===== config.mk =====
export PLATFORM = ihp-sg13g2
export DESIGN_NAME = tx_gearbox_6664_flat
export DESIGN_NICKNAME = d
export VERILOG_FILES = /design/src/rtl/tx_gearbox_6664_pkg.sv /design/src/rtl/tx_gearbox_6664_if.sv /design/src/rtl/tx_gearbox_6664.sv /design/src/flat_wrapper.sv
export SDC_FILE = /design/constraint.sdc
export NUM_CORES = 1
export LEC_CHECK = 0
export ABC_CLOCK_PERIOD_IN_PS = 1350
export BUFFER_PORTS_ARGS = -buffer_cell sg13g2_buf_2
export CAP_MARGIN = 30
export CORE_AREA = 18 18 191 194
export CTS_CLUSTER_SIZE = 7
export DETAILED_ROUTE_END_ITERATION = 7
export DIE_AREA = 0 0 209 212
export PLACE_DENSITY = 0.75
export SYNTH_ARGS = -nofsm -noshare
export SYNTH_HDL_FRONTEND = slang
export SYNTH_SLANG_ARGS = --single-unit

===== constraint.sdc =====
create_clock -name i_txc -period 1.35 [get_ports i_txc]
set_input_delay 0.27 -clock i_txc [delete_from_list [all_inputs] [get_ports i_txc]]
set_output_delay 0.27 -clock i_txc [all_outputs]
set_load 0.03 [all_outputs]

===== src/rtl/tx_gearbox_6664_pkg.sv =====
// Shared constants, types and the block/leftover composer for the 66b->64b TX gearbox.
// One 33-cycle sequence packs 32 blocks of 66 bits into 33 words of 64 bits.
package tx_gearbox_6664_pkg;

  localparam int unsigned GB_SEQ_LEN   = 33;
  localparam int unsigned GB_BLOCK_W   = 66;
  localparam int unsigned GB_PAYLOAD_W = 64;
  localparam int unsigned GB_HEADER_W  = 2;
  localparam int unsigned GB_WORD_W    = 64;

  typedef logic [5:0] gb_seq_t;

  localparam gb_seq_t GB_PAUSE_SEQ = 6'd32;

  typedef enum logic {
    GB_PHASE_BLOCK,
    GB_PHASE_PAUSE
  } gb_phase_t;

  // Leftover bits above 2*seq are held at zero, so a plain OR merges them.
  function automatic logic [127:0] gb_compose(
    input logic [GB_BLOCK_W-1:0] blk,
    input logic [GB_WORD_W-1:0]  leftover,
    input gb_seq_t               seq
  );
    logic [6:0] shamt;
    shamt = {1'b0, seq[4:0], 1'b0};
    return ({62'b0, blk} << shamt) | {64'b0, leftover};
  endfunction

endpackage


===== src/rtl/tx_gearbox_6664_if.sv =====
// Block-in / word-out bundle between the scrambler, the gearbox and the serializer.
interface tx_gearbox_6664_if;
  import tx_gearbox_6664_pkg::*;

  logic [GB_PAYLOAD_W-1:0] i_txd;
  logic [GB_HEADER_W-1:0]  i_tx_header;
  logic [GB_WORD_W-1:0]    o_txd;
  logic                    o_tx_pause;

  modport master (
    output i_txd,
    output i_tx_header,
    input  o_txd,
    input  o_tx_pause
  );

  modport slave (
    input  i_txd,
    input  i_tx_header,
    output o_txd,
    output o_tx_pause
  );

endinterface


===== src/rtl/tx_gearbox_6664.sv =====
// 64b/66b TX gearbox: one 66-bit block per cycle in, continuous 64-bit words out,
// with a one-cycle pause every 33 cycles while the accumulated leftover drains.
module tx_gearbox_6664
  import tx_gearbox_6664_pkg::*;
(
  input  logic                 i_txc,
  input  logic                 i_reset_n,
  tx_gearbox_6664_if.slave     gb
);

  gb_seq_t                seq;
  logic [GB_WORD_W-1:0]   leftover;
  logic [GB_WORD_W-1:0]   txd_q;
  logic [127:0]           cat;
  gb_phase_t              phase;

  // Pause is decoded from the registered sequence count only, never from inputs.
  always_comb begin
    phase = GB_PHASE_BLOCK;
    if (seq == GB_PAUSE_SEQ) begin
      phase = GB_PHASE_PAUSE;
    end
  end

  always_comb begin
    cat = '0;
    cat = gb_compose({gb.i_txd, gb.i_tx_header}, leftover, seq);
  end

  always_ff @(posedge i_txc or negedge i_reset_n) begin
    if (!i_reset_n) begin
      seq      <= '0;
      leftover <= '0;
      txd_q    <= '0;
    end else if (phase == GB_PHASE_PAUSE) begin
      txd_q    <= leftover;
      leftover <= '0;
      seq      <= '0;
    end else begin
      txd_q    <= cat[63:0];
      leftover <= cat[127:64];
      seq      <= seq + 6'd1;
    end
  end

  assign gb.o_txd      = txd_q;
  assign gb.o_tx_pause = (phase == GB_PHASE_PAUSE);

endmodule

===== src/flat_wrapper.sv =====
// flat-port wrapper written by rule: the top's interface ports become plain ports
module tx_gearbox_6664_flat import tx_gearbox_6664_pkg::*;
  (i_txc, i_reset_n, gb_i_txd, gb_i_tx_header, gb_o_txd, gb_o_tx_pause);
  tx_gearbox_6664_if gb_i ();
  input  logic i_txc;
  input  logic i_reset_n;
  input wire logic [$bits(gb_i.i_txd)-1:0] gb_i_txd;
  input wire logic [$bits(gb_i.i_tx_header)-1:0] gb_i_tx_header;
  output wire logic [$bits(gb_i.o_txd)-1:0] gb_o_txd;
  output wire logic [$bits(gb_i.o_tx_pause)-1:0] gb_o_tx_pause;
  assign gb_i.i_txd = gb_i_txd;
  assign gb_i.i_tx_header = gb_i_tx_header;
  assign gb_o_txd = gb_i.o_txd;
  assign gb_o_tx_pause = gb_i.o_tx_pause;
  tx_gearbox_6664 u_core (.i_txc(i_txc), .i_reset_n(i_reset_n), .gb(gb_i));
endmodule

===== ihp-sg13g2_excerpts/config.mk =====
# From ihp-sg13g2/config.mk (excerpt)
# The design's config.mk overrides what is set with ?=.
export DONT_USE_CELLS += \
sg13g2_lgcp_1 \
sg13g2_sighold \
sg13g2_slgcp_1 \
sg13g2_dfrbp_2
export MIN_ROUTING_LAYER    ?= Metal2
export MAX_ROUTING_LAYER    ?= Metal5

===== ihp-sg13g2_excerpts/tech.lef =====
# From ihp-sg13g2/lef/sg13g2_tech.lef (excerpt)
LAYER Metal1
  TYPE ROUTING ;
  DIRECTION HORIZONTAL ;
  PITCH 0.42 ;
  WIDTH 0.16 ;
END Metal1
LAYER Metal2
  TYPE ROUTING ;
  DIRECTION VERTICAL ;
  PITCH 0.48 ;
  WIDTH 0.20 ;
END Metal2
LAYER Metal3
  TYPE ROUTING ;
  DIRECTION HORIZONTAL ;
  PITCH 0.42 ;
  WIDTH 0.20 ;
END Metal3
LAYER Metal4
  TYPE ROUTING ;
  DIRECTION VERTICAL ;
  PITCH 0.48 ;
  WIDTH 0.20 ;
END Metal4
LAYER Metal5
  TYPE ROUTING ;
  DIRECTION HORIZONTAL ;
  PITCH 0.42 ;
  WIDTH 0.20 ;
END Metal5
# From ihp-sg13g2/lef/sg13g2_stdcell.lef (excerpt)
SITE CoreSite
  CLASS CORE ;
  SIZE 0.48 BY 3.78 ;
END CoreSite

===== ihp-sg13g2_excerpts/setRC.tcl =====
# From ihp-sg13g2/setRC.tcl (excerpt)
# kohm/um and pF/um, for estimates until the routed wires are extracted.
set_layer_rc -layer Metal2 -resistance 2.53519E-03 -capacitance 1.69121E-04
set_layer_rc -layer Metal3 -resistance 1.54329E-03 -capacitance 1.82832E-04
set_layer_rc -layer Metal4 -resistance 6.31424E-04 -capacitance 1.66454E-04
set_layer_rc -layer Metal5 -resistance 6.84051E-04 -capacitance 8.57431E-05
set_wire_rc -signal -resistance 2.07259E-03 -capacitance 1.73072E-04
set_wire_rc -clock -resistance 2.48603E-03 -capacitance 1.44812E-04

===== ihp-sg13g2_excerpts/cells.lib =====
/* Excerpt of the cell library that the flow read, with its values unchanged. It holds, for a
   selection of cell families, the type with the most total area after synthesis of run 1. It also
   covers part of the worst setup path after layout of run 1. Some of that path's arcs have their
   delay table, in full. Other cells, attributes and tables are omitted. */
/* ihp-sg13g2/lib/sg13g2_stdcell_typ_1p20V_25C.lib */
library (sg13g2_stdcell_typ_1p20V_25C) {
  delay_model : table_lookup;
  capacitive_load_unit (1,pf);
  leakage_power_unit : "1pW";
  time_unit : "1ns";
  voltage_unit : "1V";
  input_threshold_pct_fall : 50;
  input_threshold_pct_rise : 50;
  nom_temperature : 25;
  nom_voltage : 1.2;
  output_threshold_pct_fall : 50;
  output_threshold_pct_rise : 50;
  slew_lower_threshold_pct_fall : 20;
  slew_lower_threshold_pct_rise : 20;
  slew_upper_threshold_pct_fall : 80;
  slew_upper_threshold_pct_rise : 80;
  operating_conditions (sg13g2_stdcell_typ_1p20V_25C) {
    process : 1;
    temperature : 25;
    voltage : 1.2;
  }
  lu_table_template (TIMING_DELAY_7x7ds1) {
    variable_1 : input_net_transition;
    variable_2 : total_output_net_capacitance;
  }
  cell (sg13g2_buf_2) {
    area : 9.072;
    pin (X) {
      direction : "output";
      function : "A";
      max_capacitance : 0.6;
      timing () {
        related_pin : "A";
        timing_sense : positive_unate;
        timing_type : combinational;
        cell_fall (TIMING_DELAY_7x7ds1) {
          index_1 ("0.0186, 0.0966, 0.174, 0.3294, 0.6408, 1.263, 2.5074");
          index_2 ("0.001, 0.0468, 0.078, 0.1296, 0.216, 0.36, 0.6");
          values ( \
            "0.0610477, 0.122568, 0.157706, 0.215185, 0.311077, 0.470558, 0.736255", \
            "0.0973287, 0.160149, 0.195372, 0.252816, 0.348678, 0.508213, 0.773823", \
            "0.121182, 0.185907, 0.221283, 0.278717, 0.374545, 0.533945, 0.799671", \
            "0.154834, 0.224317, 0.259635, 0.317004, 0.4127, 0.572011, 0.837483", \
            "0.200369, 0.278554, 0.314848, 0.371552, 0.466412, 0.625818, 0.890958", \
            "0.25536, 0.348347, 0.386094, 0.442896, 0.537948, 0.696205, 0.961124", \
            "0.323575, 0.436744, 0.478766, 0.539276, 0.635419, 0.794093, 1.05872" \
          );
        }
      }
    }
    pin (A) {
      direction : "input";
      capacitance : 0.00261926;
      rise_capacitance : 0.002663;
      fall_capacitance : 0.00257552;
    }
  }
  cell (sg13g2_dfrbpq_1) {
    area : 48.9888;
    cell_leakage_power : 510.516;
    pin (Q) {
      direction : "output";
      function : "IQ";
      max_capacitance : 0.3;
    }
    pin (CLK) {
      direction : "input";
      capacitance : 0.00276968;
      rise_capacitance : 0.00296935;
      fall_capacitance : 0.00253673;
    }
    pin (D) {
      direction : "input";
      capacitance : 0.00141962;
      rise_capacitance : 0.00140953;
      fall_capacitance : 0.00142972;
    }
    pin (RESET_B) {
      direction : "input";
      capacitance : 0.00508666;
      rise_capacitance : 0.00509659;
      fall_capacitance : 0.00507838;
    }
    ff (IQ,IQN) {
      clear : "RESET_B'";
      clocked_on : "CLK";
      next_state : "D";
    }
  }
  cell (sg13g2_dfrbpq_2) {
    area : 50.8032;
    pin (Q) {
      direction : "output";
      function : "IQ";
      max_capacitance : 0.6;
      timing () {
        related_pin : "CLK";
        timing_sense : non_unate;
        timing_type : rising_edge;
        cell_fall (TIMING_DELAY_7x7ds1) {
          index_1 ("0.0186, 0.0966, 0.174, 0.3294, 0.6408, 1.263, 2.5074");
          index_2 ("0.001, 0.0468, 0.078, 0.1296, 0.216, 0.36, 0.6");
          values ( \
            "0.166796, 0.229169, 0.264228, 0.321604, 0.417295, 0.576601, 0.841756", \
            "0.204373, 0.266674, 0.301771, 0.359087, 0.454836, 0.614001, 0.879566", \
            "0.229688, 0.291984, 0.327085, 0.384473, 0.480137, 0.639458, 0.904642", \
            "0.266348, 0.328652, 0.363775, 0.42114, 0.516847, 0.676008, 0.941281", \
            "0.317347, 0.379652, 0.414753, 0.472102, 0.567793, 0.727, 0.992259", \
            "0.386113, 0.448498, 0.483598, 0.540978, 0.636648, 0.795895, 1.06114", \
            "0.47277, 0.535037, 0.570129, 0.627507, 0.723248, 0.882508, 1.14765" \
          );
        }
      }
    }
    pin (CLK) {
      direction : "input";
      capacitance : 0.00277906;
      rise_capacitance : 0.00297907;
      fall_capacitance : 0.00254571;
    }
    pin (D) {
      direction : "input";
      capacitance : 0.00142328;
      rise_capacitance : 0.00141333;
      fall_capacitance : 0.00143324;
    }
    pin (RESET_B) {
      direction : "input";
      capacitance : 0.00513072;
      rise_capacitance : 0.00514108;
      fall_capacitance : 0.00512209;
    }
    ff (IQ,IQN) {
      clear : "RESET_B'";
      clocked_on : "CLK";
      next_state : "D";
    }
  }
  cell (sg13g2_mux2_1) {
    area : 18.144;
    cell_leakage_power : 246.339;
    pin (X) {
      direction : "output";
      function : "(!S*A0)+(S*A1)";
      max_capacitance : 0.3;
    }
    pin (A0) {
      direction : "input";
      capacitance : 0.00278055;
      rise_capacitance : 0.00282301;
      fall_capacitance : 0.00273808;
    }
    pin (A1) {
      direction : "input";
      capacitance : 0.00288461;
      rise_capacitance : 0.0029269;
      fall_capacitance : 0.00284232;
    }
    pin (S) {
      direction : "input";
      capacitance : 0.00505031;
      rise_capacitance : 0.00509659;
      fall_capacitance : 0.00500403;
    }
  }
  cell (sg13g2_nand2_1) {
    area : 7.2576;
    cell_leakage_power : 81.2456;
    pin (Y) {
      direction : "output";
      function : "!(A*B)";
      max_capacitance : 0.3;
    }
    pin (A) {
      direction : "input";
      capacitance : 0.00288593;
      rise_capacitance : 0.00292764;
      fall_capacitance : 0.00284422;
    }
    pin (B) {
      direction : "input";
      capacitance : 0.00297812;
      rise_capacitance : 0.00309603;
      fall_capacitance : 0.0028602;
    }
  }
  cell (sg13g2_nor2_2) {
    area : 10.8864;
    pin (Y) {
      direction : "output";
      function : "!(A+B)";
      max_capacitance : 0.3;
      timing () {
        related_pin : "B";
        timing_sense : negative_unate;
        timing_type : combinational;
        cell_fall (TIMING_DELAY_7x7ds1) {
          index_1 ("0.0186, 0.0966, 0.174, 0.3294, 0.6408, 1.263, 2.5074");
          index_2 ("0.001, 0.0234, 0.039, 0.0648, 0.108, 0.18, 0.3");
          values ( \
            "0.0197571, 0.0476104, 0.0650549, 0.0937577, 0.141823, 0.221673, 0.354802", \
            "0.0386333, 0.0870498, 0.10944, 0.141944, 0.191559, 0.271936, 0.405015", \
            "0.0485818, 0.112864, 0.141504, 0.180362, 0.23623, 0.320312, 0.454285", \
            "0.060578, 0.150354, 0.188545, 0.239802, 0.308881, 0.40617, 0.549165", \
            "0.0757694, 0.202549, 0.257308, 0.327136, 0.420615, 0.5438, 0.714947", \
            "0.0931214, 0.270547, 0.349765, 0.451501, 0.580804, 0.751288, 0.973879", \
            "0.108972, 0.352664, 0.46555, 0.612956, 0.803258, 1.04346, 1.35258" \
          );
        }
      }
    }
    pin (A) {
      direction : "input";
      capacitance : 0.00580332;
      rise_capacitance : 0.0057576;
      fall_capacitance : 0.00584904;
    }
    pin (B) {
      direction : "input";
      capacitance : 0.00560432;
      rise_capacitance : 0.00575112;
      fall_capacitance : 0.00545751;
    }
  }
  cell (sg13g2_o21ai_1) {
    area : 9.072;
    cell_leakage_power : 126.64;
    pin (Y) {
      direction : "output";
      function : "!((A1+A2)*B1)";
      max_capacitance : 0.3;
    }
    pin (A1) {
      direction : "input";
      capacitance : 0.00337155;
      rise_capacitance : 0.00346418;
      fall_capacitance : 0.00327892;
    }
    pin (A2) {
      direction : "input";
      capacitance : 0.0033406;
      rise_capacitance : 0.00352754;
      fall_capacitance : 0.00315366;
    }
    pin (B1) {
      direction : "input";
      capacitance : 0.00320963;
      rise_capacitance : 0.00329962;
      fall_capacitance : 0.00311964;
    }
  }
}

* Yosys cells after proc, flatten, opt, wreduce, memory -nomap -nowiden
Index checks and enable logic that the tools add are counted.
Word-level totals: bits in registers 134, input bits 68, output and inout port bits 65, logic and storage cells 11
Operators by class: add/subtract/negate cells 1, equal/unequal tests 1, shifts and indexed selects 1, muxes and demuxes 4, bitwise gates (word level) 1
Operator list (count):
- 64-bit 2-to-1 mux | 2
- 128-bit by 64-bit OR with 128-bit output | 1
- 66-bit by 6-bit left shift with 128-bit output | 1
- 6-bit by 1-bit adder with 6-bit output, second input constant | 1
- 6-bit == test, second input constant | 1
- 6-bit 2-to-1 mux | 1
- 1-bit 2-to-1 mux | 1

* Logic depth before layout (Yosys ltp)
Gate-level depths: netlist of run 1.
word-level depth 3, gate-level depth with buffers 8

* Worst setup path after synthesis of run 1
No wires, ideal clock.
path type register to register, start register u_core.seq[1], end register u_core.txd_q[30], in the netlist u_core.gb.o_txd[30], library setup time 0.119 ns, arrival time 1.059 ns, slack 0.173 ns, cell stages (with the launch flop) 7, buffers on the path 2, clock period less this slack 1.177 ns, path through dfrbpq_1 > buf_16 > buf_4 > mux2_1 > mux4_1 > mux2_1 > a21o_1
On the way: cells in the longest elaborated chain, start to end 3, elaborated cells on any way between the ends 5
Ends and longest elaborated chain:
- start: declaration | line tx_gearbox_6664.sv:11 | gb_seq_t seq;
- start signal: assignment | line tx_gearbox_6664.sv:42 | seq <= seq + 6'd1;
- 66-bit by 6-bit left shift with 128-bit output or 6-bit == test (tied branches) | line tx_gearbox_6664_pkg.sv:28, tx_gearbox_6664.sv:20
- 128-bit by 64-bit OR with 128-bit output or 1-bit 2-to-1 mux (tied branches) | line tx_gearbox_6664_pkg.sv:28, tx_gearbox_6664.sv:20
- 64-bit 2-to-1 mux * | line tx_gearbox_6664.sv:35 | end else if (phase == GB_PHASE_PAUSE) begin
- end signal: assignment | line tx_gearbox_6664.sv:36 | txd_q <= leftover;
- end signal: assignment | line tx_gearbox_6664.sv:40 | txd_q <= cat[63:0];
- end: declaration | line tx_gearbox_6664.sv:13 | logic [GB_WORD_W-1:0] txd_q;
Every way passes the cells marked *; elsewhere a longest branch is shown, timed or not.

* Worst setup path after layout of run 1
start register u_core.seq[1], end register u_core.leftover[3]
On the way: cells in the longest elaborated chain, start to end 3, elaborated cells on any way between the ends 5
Ends and longest elaborated chain:
- 66-bit by 6-bit left shift with 128-bit output or 6-bit == test (tied branches) | line tx_gearbox_6664_pkg.sv:28, tx_gearbox_6664.sv:20
- 128-bit by 64-bit OR with 128-bit output or 1-bit 2-to-1 mux (tied branches) | line tx_gearbox_6664_pkg.sv:28, tx_gearbox_6664.sv:20
- 64-bit 2-to-1 mux * | line tx_gearbox_6664.sv:35
- end signal: assignment | line tx_gearbox_6664.sv:41 | leftover <= cat[127:64];
- end: declaration | line tx_gearbox_6664.sv:12 | logic [GB_WORD_W-1:0] leftover;
Marked as above.

* The excerpt's cells in the synthesized netlist of run 1
Instances and area:
- dfrbpq_1 | count 134, area of all instances 6564.5 sq um
- mux2_1 | count 144, area of all instances 2612.7 sq um
- o21ai_1 | count 61, area of all instances 553.4 sq um
- nand2_1 | count 65, area of all instances 471.7 sq um
- buf_2 | count 20, area of all instances 181.4 sq um
- nor2_2 | count 5, area of all instances 54.4 sq um
- types not in the excerpt (28) | count 411, area of all instances 5730.1 sq um
- total | count 840, area of all instances 16168.3 sq um

* Cell delays on the worst setup path of the routed design of run 1
Extracted parasitics: loads include the wires, and delays are computed at the effective capacitance, not at the whole load.
Start of the path: path type register to register, launch clock arrival 0.3845 ns
Arc by arc:
- dfrbpq_2 | arc CLK->Q, edges rise->fall, input wire delay 0.0000 ns, input transition 0.0318 ns, fanout 2, load capacitance 0.0201 pF, cell delay 0.1990 ns
- buf_8 | arc A->X, edges fall->fall, input wire delay 0.0002 ns, input transition 0.0435 ns, fanout 5, load capacitance 0.0434 pF, cell delay 0.0896 ns
- buf_2 | arc A->X, edges fall->fall, input wire delay 0.0009 ns, input transition 0.0313 ns, fanout 3, load capacitance 0.0176 pF, cell delay 0.0894 ns
- buf_2 | arc A->X, edges fall->fall, input wire delay 0.0000 ns, input transition 0.0390 ns, fanout 2, load capacitance 0.0129 pF, cell delay 0.0866 ns
- mux2_1 | arc S->X, edges fall->rise, input wire delay 0.0001 ns, input transition 0.0324 ns, fanout 2, load capacitance 0.0097 pF, cell delay 0.1483 ns
- buf_1 | arc A->X, edges rise->rise, input wire delay 0.0001 ns, input transition 0.0558 ns, fanout 1, load capacitance 0.0097 pF, cell delay 0.0910 ns
- nor2_2 | arc B->Y, edges rise->fall, input wire delay 0.0002 ns, input transition 0.0486 ns, fanout 2, load capacitance 0.0110 pF, cell delay 0.0430 ns
- nor4_2 | arc D->Y, edges fall->rise, input wire delay 0.0001 ns, input transition 0.0385 ns, fanout 2, load capacitance 0.0189 pF, cell delay 0.1771 ns
- a21oi_1 | arc A1->Y, edges rise->fall, input wire delay 0.0005 ns, input transition 0.2116 ns, fanout 1, load capacitance 0.0048 pF, cell delay 0.1159 ns
- a221oi_1 | arc B2->Y, edges fall->rise, input wire delay 0.0000 ns, input transition 0.0789 ns, fanout 1, load capacitance 0.0102 pF, cell delay 0.2121 ns
At the end point: arrival time 1.6388 ns, required time 1.5396 ns, slack -0.0992 ns

==> summary.txt, run 1 <==
most common cell in the netlist - mux2_1
Netlist cell types - 34
via count - 8572
Routed Antenna Nets - 0
fillcell total - 1336
Pre-antenna DRT Iters - 5
PortBufs - 132
Power per Cell Area - 541 mW/mm2
post-synthesis xor/xnor area fraction - 0.00359
maxcap violations - 0
Syn Area/Cell - 19.2 um2
Yosys warnings - 1
relative slew slack - 0.851
reg2reg path depth - 9
Period minus WS final - 1450 ps
max-fanout violation count - 1
number of global-route vias before repair - 8459
ANT cells - 0
row count - 46
total chip power - 11300 uW
Post-route DRC - 0
gr usage total - 0.124
Root Buffer - buf_8
endpoints failing setup - 39
Placer Congestion - 0.580
Via density - 7.01
Worst Setup Path Type - reg2reg
Layout area overhead - 29.3%
run status - complete, but fails checks
routed length per instance - 35.3 um
period utilization - 1.07
largest net degree at the start of global routing - 17
Setup crit end kind - flop
dpl ws - -39.7 ps
Total Neg Setup Slack - -1700 ps
total gr overflow - 0
Clk pin slew, worst setup/hold paths - 30 ps
total CTS buffers - 49
RSZ-0062 raised after global routing - true
nets@finish - 1287
clk_skew - 27.4 ps
Reg-to-Reg Start - u_core.seq[1]
Hold Path Class - in2reg
largest family of logic cells by synthesized area - multiplexers
Syn Inst Count - 840
Total Die Area - 0.0443 mm2
initial antenna violation count - 0
max-slew violations - 0
synth cell count leaders - 144 x mux2_1, 134 x dfrbpq_1, 65 x nand2_1, 61 x o21ai_1, 58 x nor2_1
H-tree depth - 5
post-synthesis mux area share - 0.283
CP Launch Point - u_core.seq[1]
synth top area cells - dfrbpq_1 41%, mux2_1 16%, mux4_1 12%
Die H - 212 um
R2R Path End - u_core.leftover[3]
DRT iter0 DRCs - 614
DP HPWL - 33200 um
fraction of layout cells with a size suffix above 1 - 0.286
predominant post-synthesis flop cell - dfrbpq_1
CTS tree - done
final WL - 43200 um
CP Data Arrival Time - 1640 ps
area of the mapped netlist - 0.0162 mm2
worst skew pair latency - 380 ps
crit start category - flop
CTS sink cnt - 134
Yosys top cell area share - 0.406
leakage power - 0.751 uW
CP Max Fanout - 5
Worst R2R Setup Slack - -100 ps
# Taps - 0
DIE WIDTH - 209 um
global-route wire length before repair - 62700 um
largest area contributor in the netlist - dfrbpq_1
fmax - 0.690 GHz
Ports - 133
Worst EP required - 1540 ps
Starting Density - 0.540
Max VDD drop - 23600 uV
CTS max path bufs - 3
Post-Syn Nets - 908
Compound-Gate Fraction of Synth Area - 0.125
sequential cell area fraction in the yosys report - 0.406
Final Hold Fails - 0
failing checks - max-fanout violations, negative setup slack
worst slew pin tran - 373 ps
Yosys reg bits - 134
fin worst setup slack - -99.2 ps
CORE AREA - 0.0300 mm2
CP endpoint - u_core.leftover[3]
Post-CTS Hold Fix Bufs - 0
Simple-Gate Fraction of Synth Area - 0.116
-- worst max-delay path: stages (launching register included) --
cell,delay (ps)
dfrbpq_2,200
buf_8,90
buf_2,90
buf_2,90
mux2_1,150
buf_1,90
nor2_2,40
nor4_2,180
a21oi_1,120
a221oi_1,210
-- power breakdown --
group | total [uW] | internal (uW) | switching (uW)
combinational | 902 | 382 | 520
sequential | 5440 | 5420 | 21.8
clock | 4960 | 3520 | 1440
-- per-layer routing --
layer,part of all wire,GRT usage,wire length [um]
Metal2,0.45,0.285,19400
Metal5,0.0030,0,129
Metal3,0.49,0.218,21100
Metal4,0.059,0.00141,2550
-- timing repair --
item	CTS	global route
endpoints found under the setup margin	31	99
pin swaps	16	48
resized for setup	31	73
setup buffers	12	47
-- registers in the layout, summed over array words and instances, names as in the netlist --
name,count
u_core.gb.o_txd,64
u_core.leftover,64
u_core.seq,6
-- per-stage QoR --
step | cell area [um2] | cells | hold WS [ps] | utilization
finish | 20900 | 1223 | 106 | 0.698
global placement | 18400 | 1109 | 257 | 0.615
floorplan | 16200 | 840 | 250 | -
global route | 20900 | 1223 | 46.3 | 0.698
detailed placement | 18400 | 1109 | 256 | 0.615
CTS | 20200 | 1176 | 90.9 | 0.673
-- how the worst min path moves through the flow --
stage,start,end,slack (ps),cells after the start
after floorplan,u_core.leftover[16],u_core.gb.o_txd[16],250,2
after global placement,u_core.leftover[18],u_core.gb.o_txd[18],260,2
after detailed placement,u_core.leftover[17],u_core.gb.o_txd[17],260,2
after CTS,gb_i_txd[63],u_core.leftover[63],90,2
after global routing,gb_i_txd[62],u_core.leftover[62],50,2
final,gb_i_txd[62],u_core.leftover[62],110,2
-- final cells by class --
type	count	area, um2	share of cell area
clock buffers	49	1500	0.0719
flip-flops and latches	134	6570	0.314
inverters	20	118	0.00564
repair buffers	399	3980	0.191
clock inverters	6	32.7	0.00156
multi-input cells	615	8700	0.416
-- cell families after synthesis --
kind of cell    count (synthesis)
compound gates                189
xor+xnor                        4
buf+inv                        91
flops                         134
mux                           198
simple gates                  224
-- placed cells by master (no fill, tap or decap), types with 23 or more instances in the layout --
cell / instances
buf_2: 176
buf_1: 174
dfrbpq_1: 132
mux2_1: 115
buf_8: 65
nand2_1: 61
o21ai_1: 61
nor2_1: 53
mux4_1: 49
a22oi_1: 42
mux2_2: 34
a21oi_1: 28
a21o_1: 27
inv_1: 23
Note: power is estimated with default switching activity, not from simulation.
==> inputs of run 2 (changes only) <==
--- a/config.mk
+++ b/config.mk
@@ -16,3 +16,4 @@
 export SYNTH_ARGS = -nofsm -noshare
 export SYNTH_HDL_FRONTEND = slang
 export SYNTH_SLANG_ARGS = --single-unit
+export TNS_END_PERCENT = 10
==> run 2 against run 1 <==
Effect of this change: the run still ends with max-fanout violations, negative setup slack unresolved; routed wire length decreased by 2.5%; final cell count decreased by 3.6%; core utilization decreased by 1.9 points; non-clock buffer count decreased by 44; maximum frequency increased by 0.95%; highest routed layer unchanged.
==> summary.txt, run 2 (synthesis gave the netlist of run 1 again) <==
Via density - 6.98 (-0.48%)
Metal2 WL - 18700 um (-3.4%)
max-fanout violation count - 1 (unchanged)
DR WL Metal4 - 2360 um (-7.4%)
relative slew slack - 0.851 (about the same)
CORE AREA - 0.0300 mm2 (unchanged)
Worst R2R Setup Slack - -90 ps (about the same)
global-route wire length before repair - 62600 um (-0.16%)
nets@finish - 1243 (-3.4%)
crit start category - flop
DIE WIDTH - 209 um (unchanged)
endpoints failing setup - 39 (unchanged)
fin worst setup slack - -85.5 ps (+13.6 ps)
worst skew pair latency - 390 ps (about the same)
largest net degree at the start of global routing - 17 (unchanged)
PortBufs - 132 (unchanged)
Total Die Area - 0.0443 mm2 (unchanged)
final WL - 42100 um (-2.5%)
CP Data Arrival Time - 1630 ps (about the same)
Period minus WS final - 1440 ps (-13.6 ps)
Worst EP required - 1540 ps (about the same)
DRT iter0 DRCs - 505 (-18%)
Ports - 133 (unchanged)
total gr overflow - 0 (unchanged)
fraction of layout cells with a size suffix above 1 - 0.273 (-0.0131)
CTS tree - done
leakage power - 0.770 uW (+2.5%)
failing checks - max-fanout violations, negative setup slack
Die H - 212 um (unchanged)
# Taps - 0 (unchanged)
row count - 46 (unchanged)
Placer Congestion - 0.580 (unchanged)
period utilization - 1.06 (-0.0101)
Root Buffer - buf_8
initial antenna violation count - 0 (unchanged)
Hold Path Class - in2reg
Max VDD drop - 19300 uV (-18%)
worst slew pin tran - 373 ps (+0.232 ps)
max incr delay on CP - 240 ps (+30 ps)
routed length per instance - 35.7 um (+1.1%)
crit-path cells - buf_8, buf_16, buf_2, mux2_1, nor3_1, or4_1, a21o_1, a221oi_1
total CTS buffers - 49 (unchanged)
gr usage total - 0.124 (-0.000153)
Clk pin slew, worst setup/hold paths - 30 ps (about the same)
Post-route DRC - 0 (unchanged)
fmax - 0.697 GHz (+0.95%)
Layout area overhead - 25.8%
Power per Cell Area - 554 mW/mm2 (+2.5%)
most common cell after layout, fill and taps aside - buf_2
Worst Setup Path Type - reg2reg
Starting Density - 0.540 (unchanged)
Total Neg Setup Slack - -1400 ps (+299 ps)
run status - complete, but fails checks
number of global-route vias before repair - 8443 (-0.19%)
DP HPWL - 33200 um (unchanged)
CTS sink cnt - 134 (unchanged)
commonest cells after routing, fill and taps aside - 172 x buf_2, 142 x buf_1, 132 x dfrbpq_1, 120 x mux2_1
ANT cells - 0 (unchanged)
Final Hold Fails - 0 (unchanged)
CP Max Fanout - 7 (+2)
Setup crit end kind - flop
Routed Antenna Nets - 0 (unchanged)
Post-CTS Hold Fix Bufs - 0 (unchanged)
CTS max path bufs - 3 (unchanged)
via count - 8224 (-4.1%)
Metal3 Routed Length - 21000 um (-0.74%)
clk_skew - 27.6 ps (+0.188 ps)
final core occ - 0.679 (-0.0187)
maxcap violations - 0 (unchanged)
RSZ-0062 raised after global routing - true
Pre-antenna DRT Iters - 4 (-1)
H-tree depth - 5 (unchanged)
slowest stage cell, crit path - or4_1
max-slew violations - 0 (unchanged)
-- run 2: critical path: cells and delay by family (launching register included) --
| family | cells | cell delay, ps |
|---|---|---|
| DFF | 1 | 190 |
| and+or+nand+nor | 2 | 290 |
| AOI/OAI and AO/OA | 2 | 330 |
| muxes | 1 | 170 |
| buffers and inverters | 3 | 270 |
-- run 2: metal layers --
| layer | track usage | up-vias | part of all wire |
|---|---|---|---|
| Metal1 | - | 3929 | - |
| Metal5 | 0 | - | 0.0011 |
| Metal2 | 0.285 | 3915 | 0.44 |
| Metal3 | 0.218 | 372 | 0.50 |
| Metal4 | 0.00141 | 8 | 0.056 |
-- run 2: through the flow --
step | instances | worst slack [ps] | power (uW) | instance area [um2] | hold slack [ps]
finish | 1179 | -85.5 | 11300 | 20300 | 106
global route | 1179 | -188 | 11600 | 20300 | 46.6
CTS | 1172 | -78.2 | 11300 | 20100 | 90.9
detailed placement | 1109 | -39.7 | 6310 | 18400 | 256
global placement | 1109 | -19.7 | 6290 | 18400 | 257
floorplan | 840 | 173 | 5900 | 16200 | 250
-- run 2: final cells by class --
class / instances / area (um2)
Multi-Input combinational cell: 615 / 8640
Sequential cell: 134 / 6570
Clock buffer: 49 / 1500
Timing Repair Buffer: 355 / 3480
Inverter: 20 / 116
Clock inverter: 6 / 32.7
Fill cell: 1386 / 9620
-- run 2: final timing paths --
| path | to | startpoint | cells past startpoint |
|---|---|---|---|
| setup / recovery | u_core.leftover[5] | u_core.seq[1] | 8 |
| hold / removal | u_core.leftover[62] | gb_i_txd[62] | 2 |
| setup reg to reg | u_core.leftover[5] | u_core.seq[1] | 8 |
| hold reg to reg | u_core.gb.o_txd[24] | u_core.leftover[24] | 2 |
| max in group asynchronous | u_core.gb.o_txd[28] | i_reset_n | 3 |
| min in group asynchronous | u_core.gb.o_txd[49] | i_reset_n | 1 |
-- run 2: what timing repair did --
action / in CTS / in global routing
endpoints found under the setup margin: 31 / 100
pin swaps: 12 / 26
setup buffers: 8 / 7
gates resized for setup: 27 / 43
-- run 2: where the power goes --
part | total [uW] | switching (uW) | internal [uW]
logic | 869 | 505 | 364
clock network | 4970 | 1450 | 3520
registers | 5440 | 21.6 | 5420
==> inputs of run 3 (changes only) <==
--- a/config.mk
+++ b/config.mk
@@ -13,6 +13,7 @@
 export DETAILED_ROUTE_END_ITERATION = 7
 export DIE_AREA = 0 0 209 212
 export PLACE_DENSITY = 0.75
+export SKIP_LAST_GASP = 1
 export SYNTH_ARGS = -nofsm -noshare
 export SYNTH_HDL_FRONTEND = slang
 export SYNTH_SLANG_ARGS = --single-unit
==> run 3 against run 2 <==
Effect of this change: the flow still finishes with violations (max-fanout violations, negative setup slack); maximum frequency increased by 1.1%; clock skew about the same; final cell count increased by 0.17%; sequential share of layout area unchanged; setup slack improved by 16 ps; global-route usage about the same; combinational power about the same; core utilization unchanged; first-iteration DRC count increased by 24%; sequential power about the same; hold slack improved by 6.6 ps; total power about the same; critical path type is now reg2out; highest routed layer unchanged.
==> summary.txt, run 3 (synthesis gave the netlist of run 1 again) <==
run status - complete, but fails checks
failing checks - max-fanout violations, negative setup slack
number of global-route vias before repair - 8448 (+0.059%)
worst skew pair latency - 390 ps (about the same)
Via density - 7.04 (+0.95%)
Final Hold Fails - 0 (unchanged)
Worst R2R Setup Slack - -70 ps (+20 ps)
Layout Cells excl Fill - 1181 (+0.17%)
Reg-to-Reg Start - u_core.seq[1]
commonest cells after routing, fill and taps aside - 169 x buf_2, 143 x buf_1, 135 x mux2_1, 132 x dfrbpq_1, 62 x nand2_1
Layout area overhead - 25.8% (unchanged)
Placer Congestion - 0.580 (unchanged)
Routed Antenna Nets - 0 (unchanged)
worst slew pin tran - 371 ps (-1.45 ps)
fraction of layout cells with a size suffix above 1 - 0.254 (-0.0191)
Period minus WS final - 1420 ps (-15.8 ps)
max incr delay on CP - 200 ps (-40 ps)
Worst Setup Path Type - reg2out
CTS sink cnt - 134 (unchanged)
leakage power - 0.771 uW (+0.13%)
R2R Path End - u_core.leftover[5]
fillcell total - 1388 (+0.14%)
H-tree depth - 5 (unchanged)
fmax - 0.704 GHz (+1.1%)
post-route cell area - 0.0203 mm2 (unchanged)
Max VDD drop - 19300 uV (+0.15%)
clk_skew - 28.0 ps (+0.455 ps)
via count - 8316 (+1.1%)
Die H - 212 um (unchanged)
Clk pin slew, worst setup/hold paths - 30 ps (about the same)
DRT iter0 DRCs - 628 (+24%)
Post-route DRC - 0 (unchanged)
total gr overflow - 0 (unchanged)
Worst EP required - 1080 ps (-460 ps)
DP HPWL - 33200 um (unchanged)
ANT cells - 0 (unchanged)
Root Buffer - buf_8
Total Neg Setup Slack - -1100 ps (+298 ps)
Power per Cell Area - 555 mW/mm2 (about the same)
final WL - 42300 um (+0.52%)
crit start category - flop
CTS max path bufs - 3 (unchanged)
Register Area - 0.00657 mm2 (unchanged)
Hold Path Class - in2reg
row count - 46 (unchanged)
Pre-antenna DRT Iters - 5 (+1)
Metal2 WL - 19000 um (+1.5%)
period utilization - 1.05 (-0.0117)
Ports - 133 (unchanged)
CP top delay family - simple AND/OR/NAND/NOR gates
relative slew slack - 0.852 (about the same)
area of the multi-input gates - 0.00859 mm2 (-0.65%)
Hold Path Cell Cnt - 2 (unchanged)
Setup crit end kind - output port
slowest stage cell, crit path - dfrbpq_2
CP Buf/Inv Count - 3 (unchanged)
crit-path cells - buf_8, buf_16, nor2_2, nand3_1, nor2_2, buf_8
CP Max Fanout - 5 (-2)
most common cell after layout, fill and taps aside - buf_2
final core occ - 0.679 (unchanged)
placed inst area - 0.0184 mm2 (unchanged)
initial antenna violation count - 0 (unchanged)
global-route wire length before repair - 62500 um (-0.13%)
PortBufs - 132 (unchanged)
routed length per instance - 35.8 um (+0.35%)
WHS Endpoint - u_core.leftover[62]
nets@finish - 1245 (+0.16%)
Total Die Area - 0.0443 mm2 (unchanged)
Metal3 Routed Length - 21100 um (+0.45%)
CTS tree - done
max-fanout violation count - 1 (unchanged)
worst hold slack - 113 ps (+6.56 ps)
CORE AREA - 0.0300 mm2 (unchanged)
gr usage total - 0.124 (-0.000196)
fin worst setup slack - -69.7 ps (+15.8 ps)
CP Data Arrival Time - 1150 ps (-480 ps)
endpoints failing setup - 40 (+2.6%)
largest net degree at the start of global routing - 17 (unchanged)
max-slew violations - 0 (unchanged)
Inst Count DP - 1109 (unchanged)
# Taps - 0 (unchanged)
reg2reg path depth - 8 (unchanged)
Starting Density - 0.540 (unchanged)
DIE WIDTH - 209 um (unchanged)
DR WL Metal4 - 2210 um (-6.1%)
RSZ-0062 raised after global routing - true
maxcap violations - 0 (unchanged)
total CTS buffers - 49 (unchanged)
Min-Delay Startpoint - gb_i_txd[62]
run 3: cell count changes in the layout (fill, tap and decap cells not counted), moves of 3 or more:
cell,before,now
buf_2,172,169
mux2_1,120,135
mux2_2,29,14
nor2b_1,14,17
nor2b_2,5,2
run 3: cell type report:
cell class / instances / area share
Sequential cell: 134 / 0.323
Clock inverter: 6 / 0.00161
Multi-Input combinational cell: 615 / 0.422
Inverter: 20 / 0.00571
Clock buffer: 49 / 0.0739
Timing Repair Buffer: 357 / 0.174
run 3: power by group:
part	internal, uW	total (uW)	switching [uW]
sequential	5420	5440	21.7
clock	3520	4970	1450
combinational	362	872	509
run 3: worst max path at each step:
stage                              from             endpoint  depth (start not counted)  slack, ps
after global routing      u_core.seq[1]        gb_o_tx_pause                          6       -190
after floorplan           u_core.seq[1]  u_core.gb.o_txd[30]                          6        170
final                     u_core.seq[1]        gb_o_tx_pause                          6        -70
after CTS                 u_core.seq[1]        gb_o_tx_pause                          6        -80
after detailed placement  u_core.seq[1]  u_core.gb.o_txd[49]                          7        -40
after global placement    u_core.seq[1]  u_core.gb.o_txd[54]                          9        -20
run 3: through the flow:
step                      worst slack, ps  total power, uW
after detailed placement            -39.7             6310
after global routing                 -189            11600
final                               -69.7            11300
after CTS                           -80.9            11300
after floorplan                       173             5900
after global placement              -19.7             6290
run 3: repair_timing:
| action | in CTS | in global routing |
|---|---|---|
| resized for setup | 13 | 38 |
| setup buffers | 8 | 9 |
| hold buffers | 0 | 0 |
| pin swaps | 7 | 16 |
| endpoints found under the setup margin | 31 | 110 |
| hold endpoints to repair | 0 | 0 |
| gates cloned | 0 | 0 |
run 3: routing by layer:
metal | up-vias | part of all wire | track usage
Metal1 | 3940 | - | -
Metal3 | 402 | 0.50 | 0.218
Metal4 | 8 | 0.052 | 0.00161
Metal2 | 3966 | 0.45 | 0.284
Metal5 | - | 0.0011 | 0
